==> src/rtl/traffic_light_ctrl.sv <==
// Two-approach (NS/EW) traffic light controller: clearance, green extension, ped walk, flash mode.
// Lamps are a pure decode of registered state; timing is paced by tick_en and there is no backpressure.
module traffic_light_ctrl #(
    parameter int TIMER_W      = 8,
    parameter int GREEN_TICKS  = 200,
    parameter int YELLOW_TICKS = 40,
    parameter int CLEAR_TICKS  = 10,
    parameter int WALK_TICKS   = 60,
    parameter int EXT_TICKS    = 50,
    parameter int MAX_EXT      = 3
) (
    input  logic       clk,
    input  logic       reset,
    input  logic       tick_en,
    input  logic       sensor_ns,
    input  logic       sensor_ew,
    input  logic       ped_req,
    input  logic       flash,
    output logic [2:0] ns_lamp,
    output logic [2:0] ew_lamp,
    output logic       walk,
    output logic       ped_pending,
    output logic [2:0] state
);

    localparam logic [2:0] S_NS_G  = 3'd0;
    localparam logic [2:0] S_NS_Y  = 3'd1;
    localparam logic [2:0] S_AR1   = 3'd2;
    localparam logic [2:0] S_EW_G  = 3'd3;
    localparam logic [2:0] S_EW_Y  = 3'd4;
    localparam logic [2:0] S_AR2   = 3'd5;
    localparam logic [2:0] S_PED   = 3'd6;
    localparam logic [2:0] S_FLASH = 3'd7;

    localparam int EXT_W = (MAX_EXT < 1) ? 1 : $clog2(MAX_EXT + 1);

    localparam logic [TIMER_W-1:0] GREEN_LAST  = TIMER_W'(GREEN_TICKS - 1);
    localparam logic [TIMER_W-1:0] YELLOW_LAST = TIMER_W'(YELLOW_TICKS - 1);
    localparam logic [TIMER_W-1:0] CLEAR_LAST  = TIMER_W'(CLEAR_TICKS - 1);
    localparam logic [TIMER_W-1:0] WALK_LAST   = TIMER_W'(WALK_TICKS - 1);
    localparam logic [TIMER_W-1:0] EXT_RELOAD  = TIMER_W'(GREEN_TICKS - EXT_TICKS);
    localparam logic [EXT_W-1:0]   EXT_LIMIT   = EXT_W'(MAX_EXT);

    localparam logic [2:0] LAMP_RED    = 3'b100;
    localparam logic [2:0] LAMP_YELLOW = 3'b010;
    localparam logic [2:0] LAMP_GREEN  = 3'b001;

    logic [2:0]         state_q,       state_d;
    logic [TIMER_W-1:0] timer_q,       timer_d;
    logic [EXT_W-1:0]   ext_cnt_q,     ext_cnt_d;
    logic               ped_pending_q, ped_pending_d;
    logic               blink_q,       blink_d;
    logic               next_ew_q,     next_ew_d;

    logic [TIMER_W-1:0] phase_last;
    logic               at_last;
    logic               ext_ok_ns;
    logic               ext_ok_ew;
    logic               green_entry;
    logic               ped_entry;

    // Final timer value of the current phase; expiry is the tick that lands on it.
    always_comb begin
        phase_last = '0;
        case (state_q)
            S_NS_G, S_EW_G: phase_last = GREEN_LAST;
            S_NS_Y, S_EW_Y: phase_last = YELLOW_LAST;
            S_AR1,  S_AR2:  phase_last = CLEAR_LAST;
            S_PED:          phase_last = WALK_LAST;
            default:        phase_last = '0;
        endcase
    end

    assign at_last = (timer_q == phase_last);

    // Extension needs own demand, no competing demand (vehicle or pedestrian) and budget left.
    assign ext_ok_ns = sensor_ns & ~sensor_ew & ~ped_pending_q & (ext_cnt_q < EXT_LIMIT);
    assign ext_ok_ew = sensor_ew & ~sensor_ns & ~ped_pending_q & (ext_cnt_q < EXT_LIMIT);

    always_comb begin
        state_d   = state_q;
        timer_d   = timer_q;
        ext_cnt_d = ext_cnt_q;
        blink_d   = blink_q;
        next_ew_d = next_ew_q;

        if (flash && (state_q != S_FLASH)) begin
            state_d = S_FLASH;
            timer_d = '0;
            blink_d = 1'b1;
        end else if (state_q == S_FLASH) begin
            if (!flash) begin
                state_d = S_AR2;
                timer_d = '0;
            end else if (tick_en) begin
                blink_d = ~blink_q;
            end
        end else if (tick_en) begin
            if (!at_last) begin
                timer_d = timer_q + TIMER_W'(1);
            end else begin
                timer_d = '0;
                case (state_q)
                    S_NS_G: begin
                        if (ext_ok_ns) begin
                            timer_d   = EXT_RELOAD;
                            ext_cnt_d = ext_cnt_q + EXT_W'(1);
                        end else begin
                            state_d = S_NS_Y;
                        end
                    end
                    S_NS_Y: state_d = S_AR1;
                    S_AR1: begin
                        next_ew_d = 1'b1;
                        state_d   = ped_pending_q ? S_PED : S_EW_G;
                    end
                    S_EW_G: begin
                        if (ext_ok_ew) begin
                            timer_d   = EXT_RELOAD;
                            ext_cnt_d = ext_cnt_q + EXT_W'(1);
                        end else begin
                            state_d = S_EW_Y;
                        end
                    end
                    S_EW_Y: state_d = S_AR2;
                    S_AR2: begin
                        next_ew_d = 1'b0;
                        state_d   = ped_pending_q ? S_PED : S_NS_G;
                    end
                    S_PED:   state_d = next_ew_q ? S_EW_G : S_NS_G;
                    default: state_d = S_AR2;
                endcase
            end
        end
    end

    assign green_entry = (state_d != state_q) && ((state_d == S_NS_G) || (state_d == S_EW_G));
    assign ped_entry   = (state_d == S_PED) && (state_q != S_PED);

    // Serving the walk consumes the request, but a press in that same clk is kept for the next cycle.
    always_comb begin
        ped_pending_d = ped_pending_q | ped_req;
        if (ped_entry) begin
            ped_pending_d = ped_req;
        end
    end

    always_ff @(posedge clk) begin
        if (reset) begin
            state_q       <= S_AR2;
            timer_q       <= '0;
            ext_cnt_q     <= '0;
            ped_pending_q <= 1'b0;
            blink_q       <= 1'b1;
            next_ew_q     <= 1'b0;
        end else begin
            state_q       <= state_d;
            timer_q       <= timer_d;
            ext_cnt_q     <= green_entry ? '0 : ext_cnt_d;
            ped_pending_q <= ped_pending_d;
            blink_q       <= blink_d;
            next_ew_q     <= next_ew_d;
        end
    end

    always_comb begin
        ns_lamp = LAMP_RED;
        ew_lamp = LAMP_RED;
        walk    = 1'b0;
        case (state_q)
            S_NS_G:  ns_lamp = LAMP_GREEN;
            S_NS_Y:  ns_lamp = LAMP_YELLOW;
            S_EW_G:  ew_lamp = LAMP_GREEN;
            S_EW_Y:  ew_lamp = LAMP_YELLOW;
            S_PED:   walk    = 1'b1;
            S_FLASH: begin
                ns_lamp = {1'b0, blink_q, 1'b0};
                ew_lamp = {1'b0, blink_q, 1'b0};
            end
            default: begin
                ns_lamp = LAMP_RED;
                ew_lamp = LAMP_RED;
            end
        endcase
    end

    assign state       = state_q;
    assign ped_pending = ped_pending_q;

endmodule

==> config.mk <==
export PLATFORM = ihp-sg13g2
export DESIGN_NAME = traffic_light_ctrl
export DESIGN_NICKNAME = d
export VERILOG_FILES = /design/src/rtl/traffic_light_ctrl.sv
export SDC_FILE = /design/constraint.sdc
export NUM_CORES = 1
export LEC_CHECK = 0
export ABC_AREA = 1
export BUFFER_PORTS_ARGS = -buffer_cell sg13g2_buf_2
export CAP_MARGIN = 20
export CORE_UTILIZATION = 51
export DETAILED_ROUTE_END_ITERATION = 8
export GPL_ROUTABILITY_DRIVEN = 0
export PLACE_DENSITY = 0.68
export RECOVER_POWER = 25
export SLEW_MARGIN = 20
export SYNTH_ARGS = -nofsm -noshare
export SYNTH_HDL_FRONTEND = slang
export SYNTH_SLANG_ARGS = --single-unit
==> constraint.sdc <==
create_clock -name clk -period 1.85 [get_ports clk]
set_input_delay 0.37 -clock clk [delete_from_list [all_inputs] [get_ports clk]]
set_output_delay 0.37 -clock clk [all_outputs]
set_load 0.02 [all_outputs]
# Yosys cells after proc, flatten, opt, wreduce, memory -nomap -nowiden
# Cells that the tools add are included.
[classes] addsub=2 mul=0 n_div=0 n_lt_le_gt_ge=1 n_eq_ne=16 shift=0 n_mux=27 bitwise_logic=13 reduce_logical=18
[op_table] cell="$mux 8" count=6
[op_table] cell="$pmux 8 s4" count=1
[op_table] cell="$mux 3" count=9
[op_table] cell="$pmux 3 s3" count=2
[op_table] cell="$pmux 3 s6" count=1
[op_table] cell="$pmux 8 s2" count=1
[op_table] cell="$eq 3x3->1 const B" count=5
[op_table] cell="$reduce_or 2->1" count=5
[op_table] cell="$eq 3x2->1 const B" count=3
[op_table] cell="$add 8x1->8 const B" count=1
[op_table] cell="$eq 8x8->1" count=1
[op_table] cell="$reduce_and 7->1" count=1
[op_table] cell="$and 1x1->1" count=6
[op_table] cell="$logic_not 3->1" count=2
[op_table] cell="$mux 2" count=3
[op_table] cell="$ne 2x2->1 const B" count=3
[op_table] cell="$ne 3x3->1 const B" count=2
[op_table] cell="$not 1->1" count=6
[op_table] cell="$reduce_bool 2->1" count=3
[op_table] cell="$reduce_and 5->1" count=1
[op_table] cell="$pmux 2 s2" count=1
[op_table] cell="$eq 3x1->1 const B" count=1
[op_table] cell="$logic_and 1x1->1" count=3
[op_table] cell="$ne 3x3->1" count=1
[op_table] cell="8 further kinds" count=9
[totals] ff_bits=16 latch_bits=0 mem_bits_rw=0 romBits=0 inputBits=7 output_inout_bits=11 wordCells=83 memories=0

# Logic depth before layout (Yosys ltp)
# Gate-level depths: netlist of the first run.
[depth] word_depth=14 ltp_mapped=17 depth_no_buf=17

# Least setup slack after synthesis of the first run
# OpenSTA, ideal clock, no wires.
[synth_timing] kind="flip-flop to flip-flop" from="register state_q[1], in the netlist state[1]" to="register ext_cnt_q[0]" setup_ps=121 t_arrival_ps=1289 required_ps=1729 path_slack_ps=441 stages_incl_launch_ff=16 cell_sequence="dfrbpq_1 buf_8 nand3_1 nand2_1 nand2_1 nor2_2 nand2_2 nor2_2 nand2_2 nand2_1 nand3_1 nand2_2 inv_2 nand2_1 nor2b_2 nor3_2"
[synth_via] elab_chain_len=12 elab_cells_between_ends=36 cone_classes="13 x eq/ne; 10 x mux; 2 x bitwise; 11 x reduce/logical"
[synth_lines] element="start, declared" line="48" text="logic [2:0] state_q, state_d;"
[synth_lines] element="start signal, assigned" line="157" text="state_q <= state_d;"
[synth_lines] element="$eq 3x3->1 (tied with other cells)" line="65, 103"
[synth_lines] element="$reduce_or 2->1" line="65" text="case (state_q)"
[synth_lines] element="$pmux 8 s4" line="65"
[synth_lines] element="$eq 8x8->1" line="74" text="assign at_last = (timer_q == phase_last);"
[synth_lines] element="$mux 3" line="99" text="if (!at_last) begin"
[synth_lines] element="$mux 3" line="98" text="end else if (tick_en) begin"
[synth_lines] element="$mux 3" line="91" text="end else if (state_q == S_FLASH) begin"
[synth_lines] element="$mux 3" line="87" text="if (flash && (state_q != S_FLASH)) begin"
[synth_lines] element="$eq 3x2->1 / $logic_not 3->1 (equally long branches)" line="137" text="assign green_entry = (state_d != state_q) && ((state_d == S_NS_G) || (state_d == S_EW_G));"
[synth_lines] element="$logic_or 1x1->1" line="137"
[synth_lines] element="$logic_and 1x1->1" line="137"
[synth_lines] element="$reduce_or 2->1 (no line)"
[synth_lines] element="end signal, assigned" line="159" text="ext_cnt_q <= green_entry ? '0 : ext_cnt_d;"
[synth_lines] element="end, declared" line="50" text="logic [EXT_W-1:0] ext_cnt_q, ext_cnt_d;"
# Parallel ways exist; a longest one is shown, timed or not.
# A chain may end at the register's enable or synchronous reset.

# Final worst setup path of the first run
[layout_timing] from="register state_q[1], in the netlist state[1]" to="register ext_cnt_q[1]"
# The elaborated chain is that of the path after synthesis.

==> summary.md, run 1 <==
| Metric | Value |
|---|---|
| Routed len/inst | `~19 um` |
| Die Wd | `~100 um` |
| CTS Sinks | `16` |
| Hold Path Stages | `1` |
| Fin. max-slew vios | `0` |
| Hold WC Path Type | `reg2reg` |
| Post-DP HPWL | `3.680 mm` |
| Root Buffer | `buf_2` |
| Metal3 usage | `between 9 and 10%` |
| Clk slew on worst S/H paths | `0.06 ns` |
| # hold bufs at CTS | `0` |
| Postcts setup bufs | `0` |
| Cell depth of the worst flop-to-flop path | `11` |
| Fmax | `about 0.60 GHz` |
| DIE AREA | `~10,000 um2` |
| Mean post-synth cell area | `around 12 um2` |
| Worst Hold End | `blink_q` |
| Min cycle time layout | `approximately 1.7 ns` |
| Placed cell areas | `around 2600 um2` |
| H-tree levels | `2` |
| Setup CP Type | `reg2reg` |
| Ys Warns | `1` |
| Nets | `about 240` |
| Core box area | `4287 um2` |
| 1st-iter DRT viols | `between 100 and 150` |
| Number of global-route vias before repair | `about 1,300` |
| Setup Slack @ Placement | `0.2412 ns` |
| Critical Path AT | `1.73 ns` |
| Die height | `slightly above 100 um` |
| Grt ovf | `0` |
| # placed instances | `230` |
| Overall Global Routing Usage | `under 10%` |
| Maximum clock path buffer count | `2` |
| Antenna fix cells | `0` |
| Mapped Cells | `a little under 200` |
| Worst rel slew slack | `~90%` |
| Setup-failing EPs final | `0` |
| Outcome | `completed` |
| Metal4 GRT Util | `0%` |
| Final Util | `roughly 61%` |
| RSZ-0062 raised after global routing | `false` |
| Largest net degree at the start of global routing | `9` |
| GRT Max-Usage Layer | `Metal2` |
| Reg2Reg Setup Slack | `around 0.17 ns` |
| Syn Std Cell Area | `2301 um2` |
| # resized after CTS | `0` |
| Final Instance Area | `~2600 um2` |
| Register area share after synthesis | `about a third` |
| # IOs | `18` |
| Share of layout cells above drive strength 1 | `15.32%` |
| Worst-Margin Slew | `0.2396 ns` |
| Vias | `roughly 1,300` |
| Pre-antenna DRT Iters | `4` |
| Total routed wirelength | `4.446 mm` |
| R2r endpoint | `ext_cnt_q[1]` |
| Final hold violations | `0` |
| CP startpoint kind | `flip-flop` |
| Initial antenna violation count | `0` |
| Worst setup margin | `around 0.17 ns` |
| Starting Density | `53.66%` |
| Pleak | `between 0.1 and 0.15 uW` |
| Final worst-path cycle share | `around nine tenths` |
| Largest fanout on the critical path | `8` |
| Worst R2R Start | `state[1]` |
| Worst skew pair latency | `between 0.15 and 0.2 ns` |
| TritonCTS clock tree | `built` |
| PwrDens | `274.1 nW/um2` |
| Crit path required time | `about 1.9 ns` |
| Post-route DRC | `0` |
| First-pass GRT wire length | `7.423 mm` |
| Tap Cells | `0` |
| Worst clock skew | `0.01437 ns` |
| Area growth syn-to-layout | `13.01%` |
| Max cap viols | `0` |
| Max-fanout violation count | `0` |
| Vias per cell | `5.579` |
| Row Count | `17` |
| CP endpoint kind | `flip-flop` |
| Setup tns final | `0 ns` |
| Ys flop type | `dfrbpq_1` |
| Number of CTS-inserted buffers | `5` |
| Finished Layout Cells | `235` |
| Post-DRT Antenna Nets | `0` |
| Yosys reg bits | `16` |
| Hold path start | `blink_q` |
| GRT Metal2 Usage | `16.41%` |
| Synth cell types | `21` |
| Peak supply drop | `0.001560 V` |
| Port Buffers | `17` |
## per-stage QoR
step	hold slack (ns)	power, uW
5_1_grt	0.3206	744.7
3_3_place_gp	0.2826	589.4
6_report	0.3072	712.7
2_1_floorplan	0.2641	557.4
3_5_place_dp	0.2975	590.2
4_1_cts	0.3116	718.3
## state kept, by name, summed over array words and instances (netlist names)
name	flops
ext_cnt_q	2
next_ew_q	1
ped_pending	1
blink_q	1
state	3
timer_q	8
## Yosys cell counts, drive strengths merged (2+ instances only)
cell / instances / area, um2
inv: 25 / 157.9
nand2: 61 / 460.9
nor2: 20 / 156.0
dfrbpq: 16 / 783.8
nor3: 11 / 121.6
nand2b: 2 / 18.14
o21ai: 10 / 90.72
a21oi: 15 / 136.1
xnor2: 4 / 58.06
nand3: 26 / 235.9
## cell usage in the layout (no fill, tap or decap), drive strengths merged
cell	n
a21oi	15
and3	1
buf	25
dfrbpq	16
inv	25
nand2	61
nand2b	2
nand3	26
nand4	1
nor2	20
nor2b	1
nor3	11
o21ai	10
tiehi	16
xnor2	4
xor2	1
## final cells by class
type                       instances  area [um2]
clock buffer                       5       45.36
fill                             253        1687
inverter                          25       156.0
multi-input combinational        153        1328
sequential                        16       783.8
tie                               16       116.1
timing repair buffer              20       170.6
## per-layer routing
layer | vias up | wire, um
Metal1 | 711 | -
Metal3 | 35 | 1958
Metal5 | - | 0
Metal4 | 0 | 163
Metal2 | 565 | 2324
## worst max-delay path by stage
stage / startpoint / endpoint / slack [ns] / depth (start not counted)
after global placement: state[1] / ext_cnt_q[0] / 0.28 / 10
final: state[1] / ext_cnt_q[1] / 0.17 / 11
after global routing: state[2] / ped_pending / 0.02 / 12
after floorplan: state[1] / ext_cnt_q[0] / 0.44 / 15
after detailed placement: state[1] / ext_cnt_q[1] / 0.24 / 11
after CTS: state[1] / ext_cnt_q[1] / 0.21 / 11
## cell families (layout without fill, tap and decap cells)
kind of cell,Yosys count,count (layout),share of synthesized area (%)
and+or+nand+nor,123,123,44.72
buffers and inverters,26,50,7.886
AOI/OAI and AO/OA,25,25,9.858
DFF,16,16,34.07
xor gates and xnor gates,5,5,3.155
other,1,16,0.3155
## power by group
group	total, uW	internal [uW]	switching, uW
Sequential	470	465	4.46
Clock	128	53.4	74.7
Combinational	115	37.4	77.6
## critical path, stage by stage (launching register included)
cell      delay [ns]
dfrbpq_1        0.19
buf_2           0.15
nand3_1         0.25
xnor2_1         0.13
nand2_1         0.10
nor3_2          0.16
nand2_2         0.12
nor2_1          0.11
nand2_1         0.11
nor2_1          0.07
nor2_1          0.05
nor3_2          0.09
Note: power is estimated with default switching activity, not from simulation.
==> run 2: changes to the inputs <==
- MAX_ROUTING_LAYER: default -> Metal4
==> summary.md, run 2 (synthesized netlist as in run 1, its figures left out) <==
| Metric | Value |
|---|---|
| Outcome | `completed (unchanged)` |
| Core box area | `4287 um2 (unchanged)` |
| Critical Path AT | `1.73 ns (about the same)` |
| Placed cell areas | `2564 um2 (unchanged)` |
| R2r endpoint | `ext_cnt_q[1] (unchanged)` |
| Area growth syn-to-layout | `13.01% (unchanged)` |
| Total routed wirelength | `4.451 mm (was 4.446 mm)` |
| RSZ-0062 raised after global routing | `false (unchanged)` |
| Most frequent cells in the layout | `nand2_1 (56), nand3_1 (26), inv_1 (20), buf_2 (19), nor2_1 (17) (unchanged)` |
| Number of CTS-inserted buffers | `5 (unchanged)` |
| Sequential share of power | `65.9% (about the same)` |
| Grt ovf | `0 (unchanged)` |
| Tap Cells | `0 (unchanged)` |
| Most frequent CP cell | `nand2_1 (was nor2_1)` |
| Starting Density | `53.66% (unchanged)` |
| Pre-antenna DRT Iters | `4 (unchanged)` |
| H-tree levels | `2 (unchanged)` |
| Fmax | `0.6030 GHz (was 0.5953 GHz)` |
| CTS Sinks | `16 (unchanged)` |
| Share of layout cells above drive strength 1 | `15.32% (unchanged)` |
| Max reg flops | `8 (unchanged)` |
| Postcts setup bufs | `0 (unchanged)` |
| Max cap viols | `0 (unchanged)` |
| Commonest non-fill, non-tap cell in the layout | `nand2_1 (unchanged)` |
| Clk slew on worst S/H paths | `0.06 ns (about the same)` |
| Vias per cell | `5.621 (was 5.579)` |
| Clk pwr share | `18.0% (about the same)` |
| Number of global-route vias before repair | `1,321 (was 1,304)` |
| 1st-iter DRT viols | `129 (was 117)` |
| Post-route DRC | `0 (unchanged)` |
| CP startpoint kind | `flip-flop (unchanged)` |
| # hold bufs at CTS | `0 (unchanged)` |
| Die Wd | `102.2 um (unchanged)` |
| Largest fanout on the critical path | `8 (unchanged)` |
| Hold path start | `blink_q (unchanged)` |
| Final Instance Area | `2600 um2 (unchanged)` |
| Worst hold slack | `0.3049 ns (was 0.3072 ns)` |
| Root Buffer | `buf_2 (unchanged)` |
| Reg2Reg Setup Slack | `0.19 ns (was 0.17 ns)` |
| Worst clock skew | `0.01262 ns (was 0.01437 ns)` |
| Worst skew pair latency | `0.19 ns (about the same)` |
| Pleak | `0.1119 uW (unchanged)` |
| Sw frac | `21.95% (was 21.99%)` |
| CP peak stage delay | `0.24 ns (was 0.25 ns)` |
| Overall Global Routing Usage | `8.852% (was 6.325%)` |
| Row Count | `17 (unchanged)` |
| Final hold violations | `0 (unchanged)` |
| Setup-failing EPs final | `0 (unchanged)` |
| Post-DP HPWL | `3.680 mm (unchanged)` |
| Worst R2R Start | `state[1] (unchanged)` |
| Hold Path Stages | `1 (unchanged)` |
| First-pass GRT wire length | `7.430 mm (was 7.423 mm)` |
| Largest Register | `timer_q (unchanged)` |
| Antenna fix cells | `0 (unchanged)` |
| Setup tns final | `0 ns (unchanged)` |
| Largest net degree at the start of global routing | `9 (unchanged)` |
| Cells along the critical path | `buf_2, nand3_1, xnor2_1, nand2_1, nor3_2, nand2_2, nand2_1, nand3_1, nand2_2, inv_2, nand2_1, nor2b_2, nor3_2 (was buf_2, nand3_1, xnor2_1, nand2_1, nor3_2, nand2_2, nor2_1, nand2_1, nor2_1, nor2_1, nor3_2)` |
| Worst Hold End | `blink_q (unchanged)` |
| Maximum clock path buffer count | `2 (unchanged)` |
| Routed len/inst | `18.94 um (was 18.92 um)` |
| Fillers | `253 (unchanged)` |
| Post-layout power | `712.3 uW (was 712.7 uW)` |
| # IOs | `18 (unchanged)` |
| Crit path required time | `1.92 ns (was 1.90 ns)` |
| Vias | `1,321 (was 1,311)` |
| DIE AREA | `10,440 um2 (unchanged)` |
| Die height | `102.2 um (unchanged)` |
| Post-DRT Antenna Nets | `0 (unchanged)` |
| Cell depth of the worst flop-to-flop path | `13 (was 11)` |
| Min cycle time layout | `1.658 ns (was 1.680 ns)` |
| Int Power | `555.9 uW (about the same)` |
| Combinational share of power | `16.1% (about the same)` |
| Peak supply drop | `0.001560 V (about the same)` |
| Final Util | `60.64% (unchanged)` |
| Final worst-path cycle share | `89.64% (was 90.80%)` |
| Fin. max-slew vios | `0 (unchanged)` |
| PwrDens | `274.0 nW/um2 (was 274.1 nW/um2)` |
| Psw | `156.3 uW (was 156.8 uW)` |
| Nets | `244 (unchanged)` |
| Initial antenna violation count | `0 (unchanged)` |
| Worst rel slew slack | `90.60% (was 90.45%)` |
| TritonCTS clock tree | `built (unchanged)` |
| # resized after CTS | `0 (unchanged)` |
| Max-fanout violation count | `0 (unchanged)` |
| Slowest cell on crit path | `nand3_1 (unchanged)` |
| CP endpoint kind | `flip-flop (unchanged)` |
| Hold WC Path Type | `reg2reg (unchanged)` |
| Port Buffers | `17 (unchanged)` |
| Setup CP Type | `reg2reg (unchanged)` |
| Worst-Margin Slew | `0.2356 ns (was 0.2396 ns)` |
[run 2: cell counts in the layout (fill, tap and decap cells not counted)]
No cell type changed its count.
[run 2: layer usage]
layer	routed length, um	track usage (%)
Metal5	0	-
Metal4	239	0
Metal3	1954	9.798
Metal2	2257	16.41
[run 2: final cells by class]
cell class                      instances  area (um2)  area share, %
Sequential cell                        16       783.8          30.15
Timing Repair Buffer                   20       170.6          6.560
Inverter                               25       156.0          6.001
Clock buffer                            5       45.36          1.745
Tie cell                               16       116.1          4.466
Multi-Input combinational cell        153        1328          51.08
[run 2: how the worst max path moves through the flow]
stage	startpoint	end	slack (ns)	cells after the start
after global placement	state[1]	ext_cnt_q[0]	0.28	10
after detailed placement	state[1]	ext_cnt_q[1]	0.24	11
final	state[1]	ext_cnt_q[1]	0.19	13
after global routing	state[2]	ped_pending	0.02	12
after CTS	state[1]	ext_cnt_q[1]	0.21	11
after floorplan	state[1]	ext_cnt_q[0]	0.44	15
[run 2: power groups by stage]
stage / sequential (uW) / combinational, uW / clock [uW]
after floorplan: 478 / 79.8 / 0
after global placement: 476 / 114 / 0
after detailed placement: 476 / 114 / 0
after CTS: 469 / 115 / 134
after global routing: 469 / 130 / 146
final: 470 / 115 / 128
[run 2: critical path, delay by kind of cell (launching register included)]
family                    cells  cell delay, ns
and+or+nand+nor              10            1.03
DFF                           1            0.19
xor gates and xnor gates      1            0.13
buffers and inverters         2            0.18
[run 2: per-stage QoR]
step	std cells	worst slack, ns
floorplan	211	0.4407
global route	235	0.02345
global placement	230	0.2757
CTS	235	0.2082
finish	235	0.1917
detailed placement	230	0.2412
==> run 3: changes to the inputs <==
- clock period: 1.85 -> 1.8 ns (I/O delays scaled with it)
==> summary.md, run 3 (synthesized netlist as in run 1, its figures left out) <==
| Metric | Value |
|---|---|
| Outcome | `completed (unchanged)` |
| Crit path required time | `1.87 ns (was 1.92 ns)` |
| Post-layout power | `732.3 uW (was 712.3 uW)` |
| Setup-failing EPs final | `0 (unchanged)` |
| Metal4 wire len | `197 um (was 239 um)` |
| Post-route DRC | `0 (unchanged)` |
| Hold path start | `blink_q (unchanged)` |
| Setup CP Type | `reg2reg (unchanged)` |
| TritonCTS clock tree | `built (unchanged)` |
| Setup tns final | `0 ns (unchanged)` |
| 1st-iter DRT viols | `127 (was 129)` |
| Fmax | `0.6254 GHz (was 0.6030 GHz)` |
| Number of global-route vias before repair | `1,321 (unchanged)` |
| Number of CTS-inserted buffers | `5 (unchanged)` |
| Largest net degree at the start of global routing | `9 (unchanged)` |
| CP startpoint kind | `flip-flop (unchanged)` |
| Vias per cell | `5.591 (was 5.621)` |
| Setup Slack @ Placement | `0.1912 ns (was 0.2412 ns)` |
| CP endpoint kind | `flip-flop (unchanged)` |
| Antenna fix cells | `0 (unchanged)` |
| Largest Register | `timer_q (unchanged)` |
| Maximum clock path buffer count | `2 (unchanged)` |
| Reg2Reg Setup Slack | `0.20 ns (was 0.19 ns)` |
| CTS Sinks | `16 (unchanged)` |
| DIE AREA | `10,440 um2 (unchanged)` |
| Peak supply drop | `0.002004 V (was 0.001560 V)` |
| Grt ovf | `0 (unchanged)` |
| Final Util | `61.02% (was 60.64%)` |
| Root Buffer | `buf_2 (unchanged)` |
| Final hold violations | `0 (unchanged)` |
| Final worst-path cycle share | `88.83% (was 89.64%)` |
| Max cap viols | `0 (unchanged)` |
| # IOs | `18 (unchanged)` |
| Critical Path AT | `1.67 ns (was 1.73 ns)` |
| Post-DRT Antenna Nets | `0 (unchanged)` |
| Worst setup margin | `0.2011 ns (was 0.1917 ns)` |
| Metal3 WL | `1.963 mm (was 1.954 mm)` |
| Starting Density | `53.66% (unchanged)` |
| Die Wd | `102.2 um (unchanged)` |
| Worst-Margin Slew | `0.2247 ns (was 0.2356 ns)` |
| Max-fanout violation count | `0 (unchanged)` |
| Commonest non-fill, non-tap cell in the layout | `nand2_1 (unchanged)` |
| Row Count | `17 (unchanged)` |
| Tap Cells | `0 (unchanged)` |
| Wire length on Metal2 | `2.330 mm (was 2.257 mm)` |
| Post-DP HPWL | `3.680 mm (unchanged)` |
| Worst rel slew slack | `91.04% (was 90.60%)` |
| Clk slew on worst S/H paths | `0.06 ns (about the same)` |
| Worst skew pair latency | `0.19 ns (about the same)` |
| Pre-antenna DRT Iters | `4 (unchanged)` |
| Nets | `246 (was 244)` |
| Worst R2R Start | `state[1] (unchanged)` |
| Vias | `1,325 (was 1,321)` |
| R2r endpoint | `ext_cnt_q[1] (unchanged)` |
| Fin. max-slew vios | `0 (unchanged)` |
| Area growth syn-to-layout | `13.72% (was 13.01%)` |
| Core box area | `4287 um2 (unchanged)` |
| H-tree levels | `2 (unchanged)` |
| Share of layout cells above drive strength 1 | `15.61% (was 15.32%)` |
| Worst clock skew | `0.01256 ns (was 0.01262 ns)` |
| # resized after CTS | `0 (unchanged)` |
| Critical path origin | `state[1] (unchanged)` |
| Max reg flops | `8 (unchanged)` |
| Initial antenna violation count | `0 (unchanged)` |
| Cell depth of the worst flop-to-flop path | `14 (was 13)` |
| Final Instance Area | `2616 um2 (was 2600 um2)` |
| Placed cell areas | `2564 um2 (unchanged)` |
| Min cycle time layout | `1.599 ns (was 1.658 ns)` |
| Pleak | `0.1106 uW (was 0.1119 uW)` |
| Most frequent cells in the layout | `nand2_1 (56), nand3_1 (26), inv_1 (19), buf_2 (19), nor2_1 (17) (was nand2_1 (56), nand3_1 (26), inv_1 (20), buf_2 (19), nor2_1 (17))` |
| Total routed wirelength | `4.490 mm (was 4.451 mm)` |
| Largest fanout on the critical path | `8 (unchanged)` |
| Critical Path End | `ext_cnt_q[1] (unchanged)` |
| Routed len/inst | `18.95 um (was 18.94 um)` |
| Port Buffers | `17 (unchanged)` |
| First-pass GRT wire length | `7.430 mm (unchanged)` |
| Overall Global Routing Usage | `8.852% (unchanged)` |
| RSZ-0062 raised after global routing | `false (unchanged)` |
| Hold WC Path Type | `reg2reg (unchanged)` |
| PwrDens | `279.9 nW/um2 (was 274.0 nW/um2)` |
| Die height | `102.2 um (unchanged)` |
run 3: metal layers:
layer   vias up  share of wire (%)  track usage [%]
Metal2      556                 52            16.41
Metal1      716                  -                -
Metal3       53                 44            9.798
Metal5        -                  0                -
Metal4        0                4.4                0
run 3: how the worst min path moves through the flow:
stage,cells past startpoint,end,slack (ns)
after global placement,2,next_ew_q,0.28
after floorplan,2,next_ew_q,0.26
after CTS,1,blink_q,0.31
after detailed placement,1,blink_q,0.30
after global routing,3,ped_pending,0.31
final,1,blink_q,0.31
run 3: metrics by stage:
stage                     hold slack [ns]  std cells
after global placement             0.2826        230
after floorplan                    0.2641        211
after CTS                          0.3116        235
after global routing               0.3106        237
after detailed placement           0.2975        230
final                              0.3085        237
run 3: area by class of cell:
cell class,instances,area (um2)
Fill cell,255,1671
Inverter,25,157.9
Sequential cell,16,783.8
Timing Repair Buffer,22,185.1
Tie cell,16,116.1
Clock buffer,5,45.36
Multi-Input combinational cell,153,1328
run 3: worst max-delay path, cell delays in order (launching register included):
cell,delay (ns)
dfrbpq_1,0.19
buf_2,0.14
inv_8,0.05
nand3_1,0.19
nand3_1,0.08
nand2_1,0.10
nor3_2,0.18
nand2_2,0.12
nand2_1,0.05
nand3_1,0.09
nand2_2,0.06
inv_2,0.03
nand2_1,0.03
nor2b_2,0.13
nor3_2,0.04
run 3: power by group:
part / internal (uW) / switching (uW) / total [uW]
registers: 478 / 4.70 / 483
logic: 38.6 / 79.8 / 118
clock network: 54.9 / 76.3 / 131
run 3: timing repair:
item	4_1_cts	5_1_grt
hold buffers	0	0
endpoints found under the setup margin	0	3
setup buffers	0	2
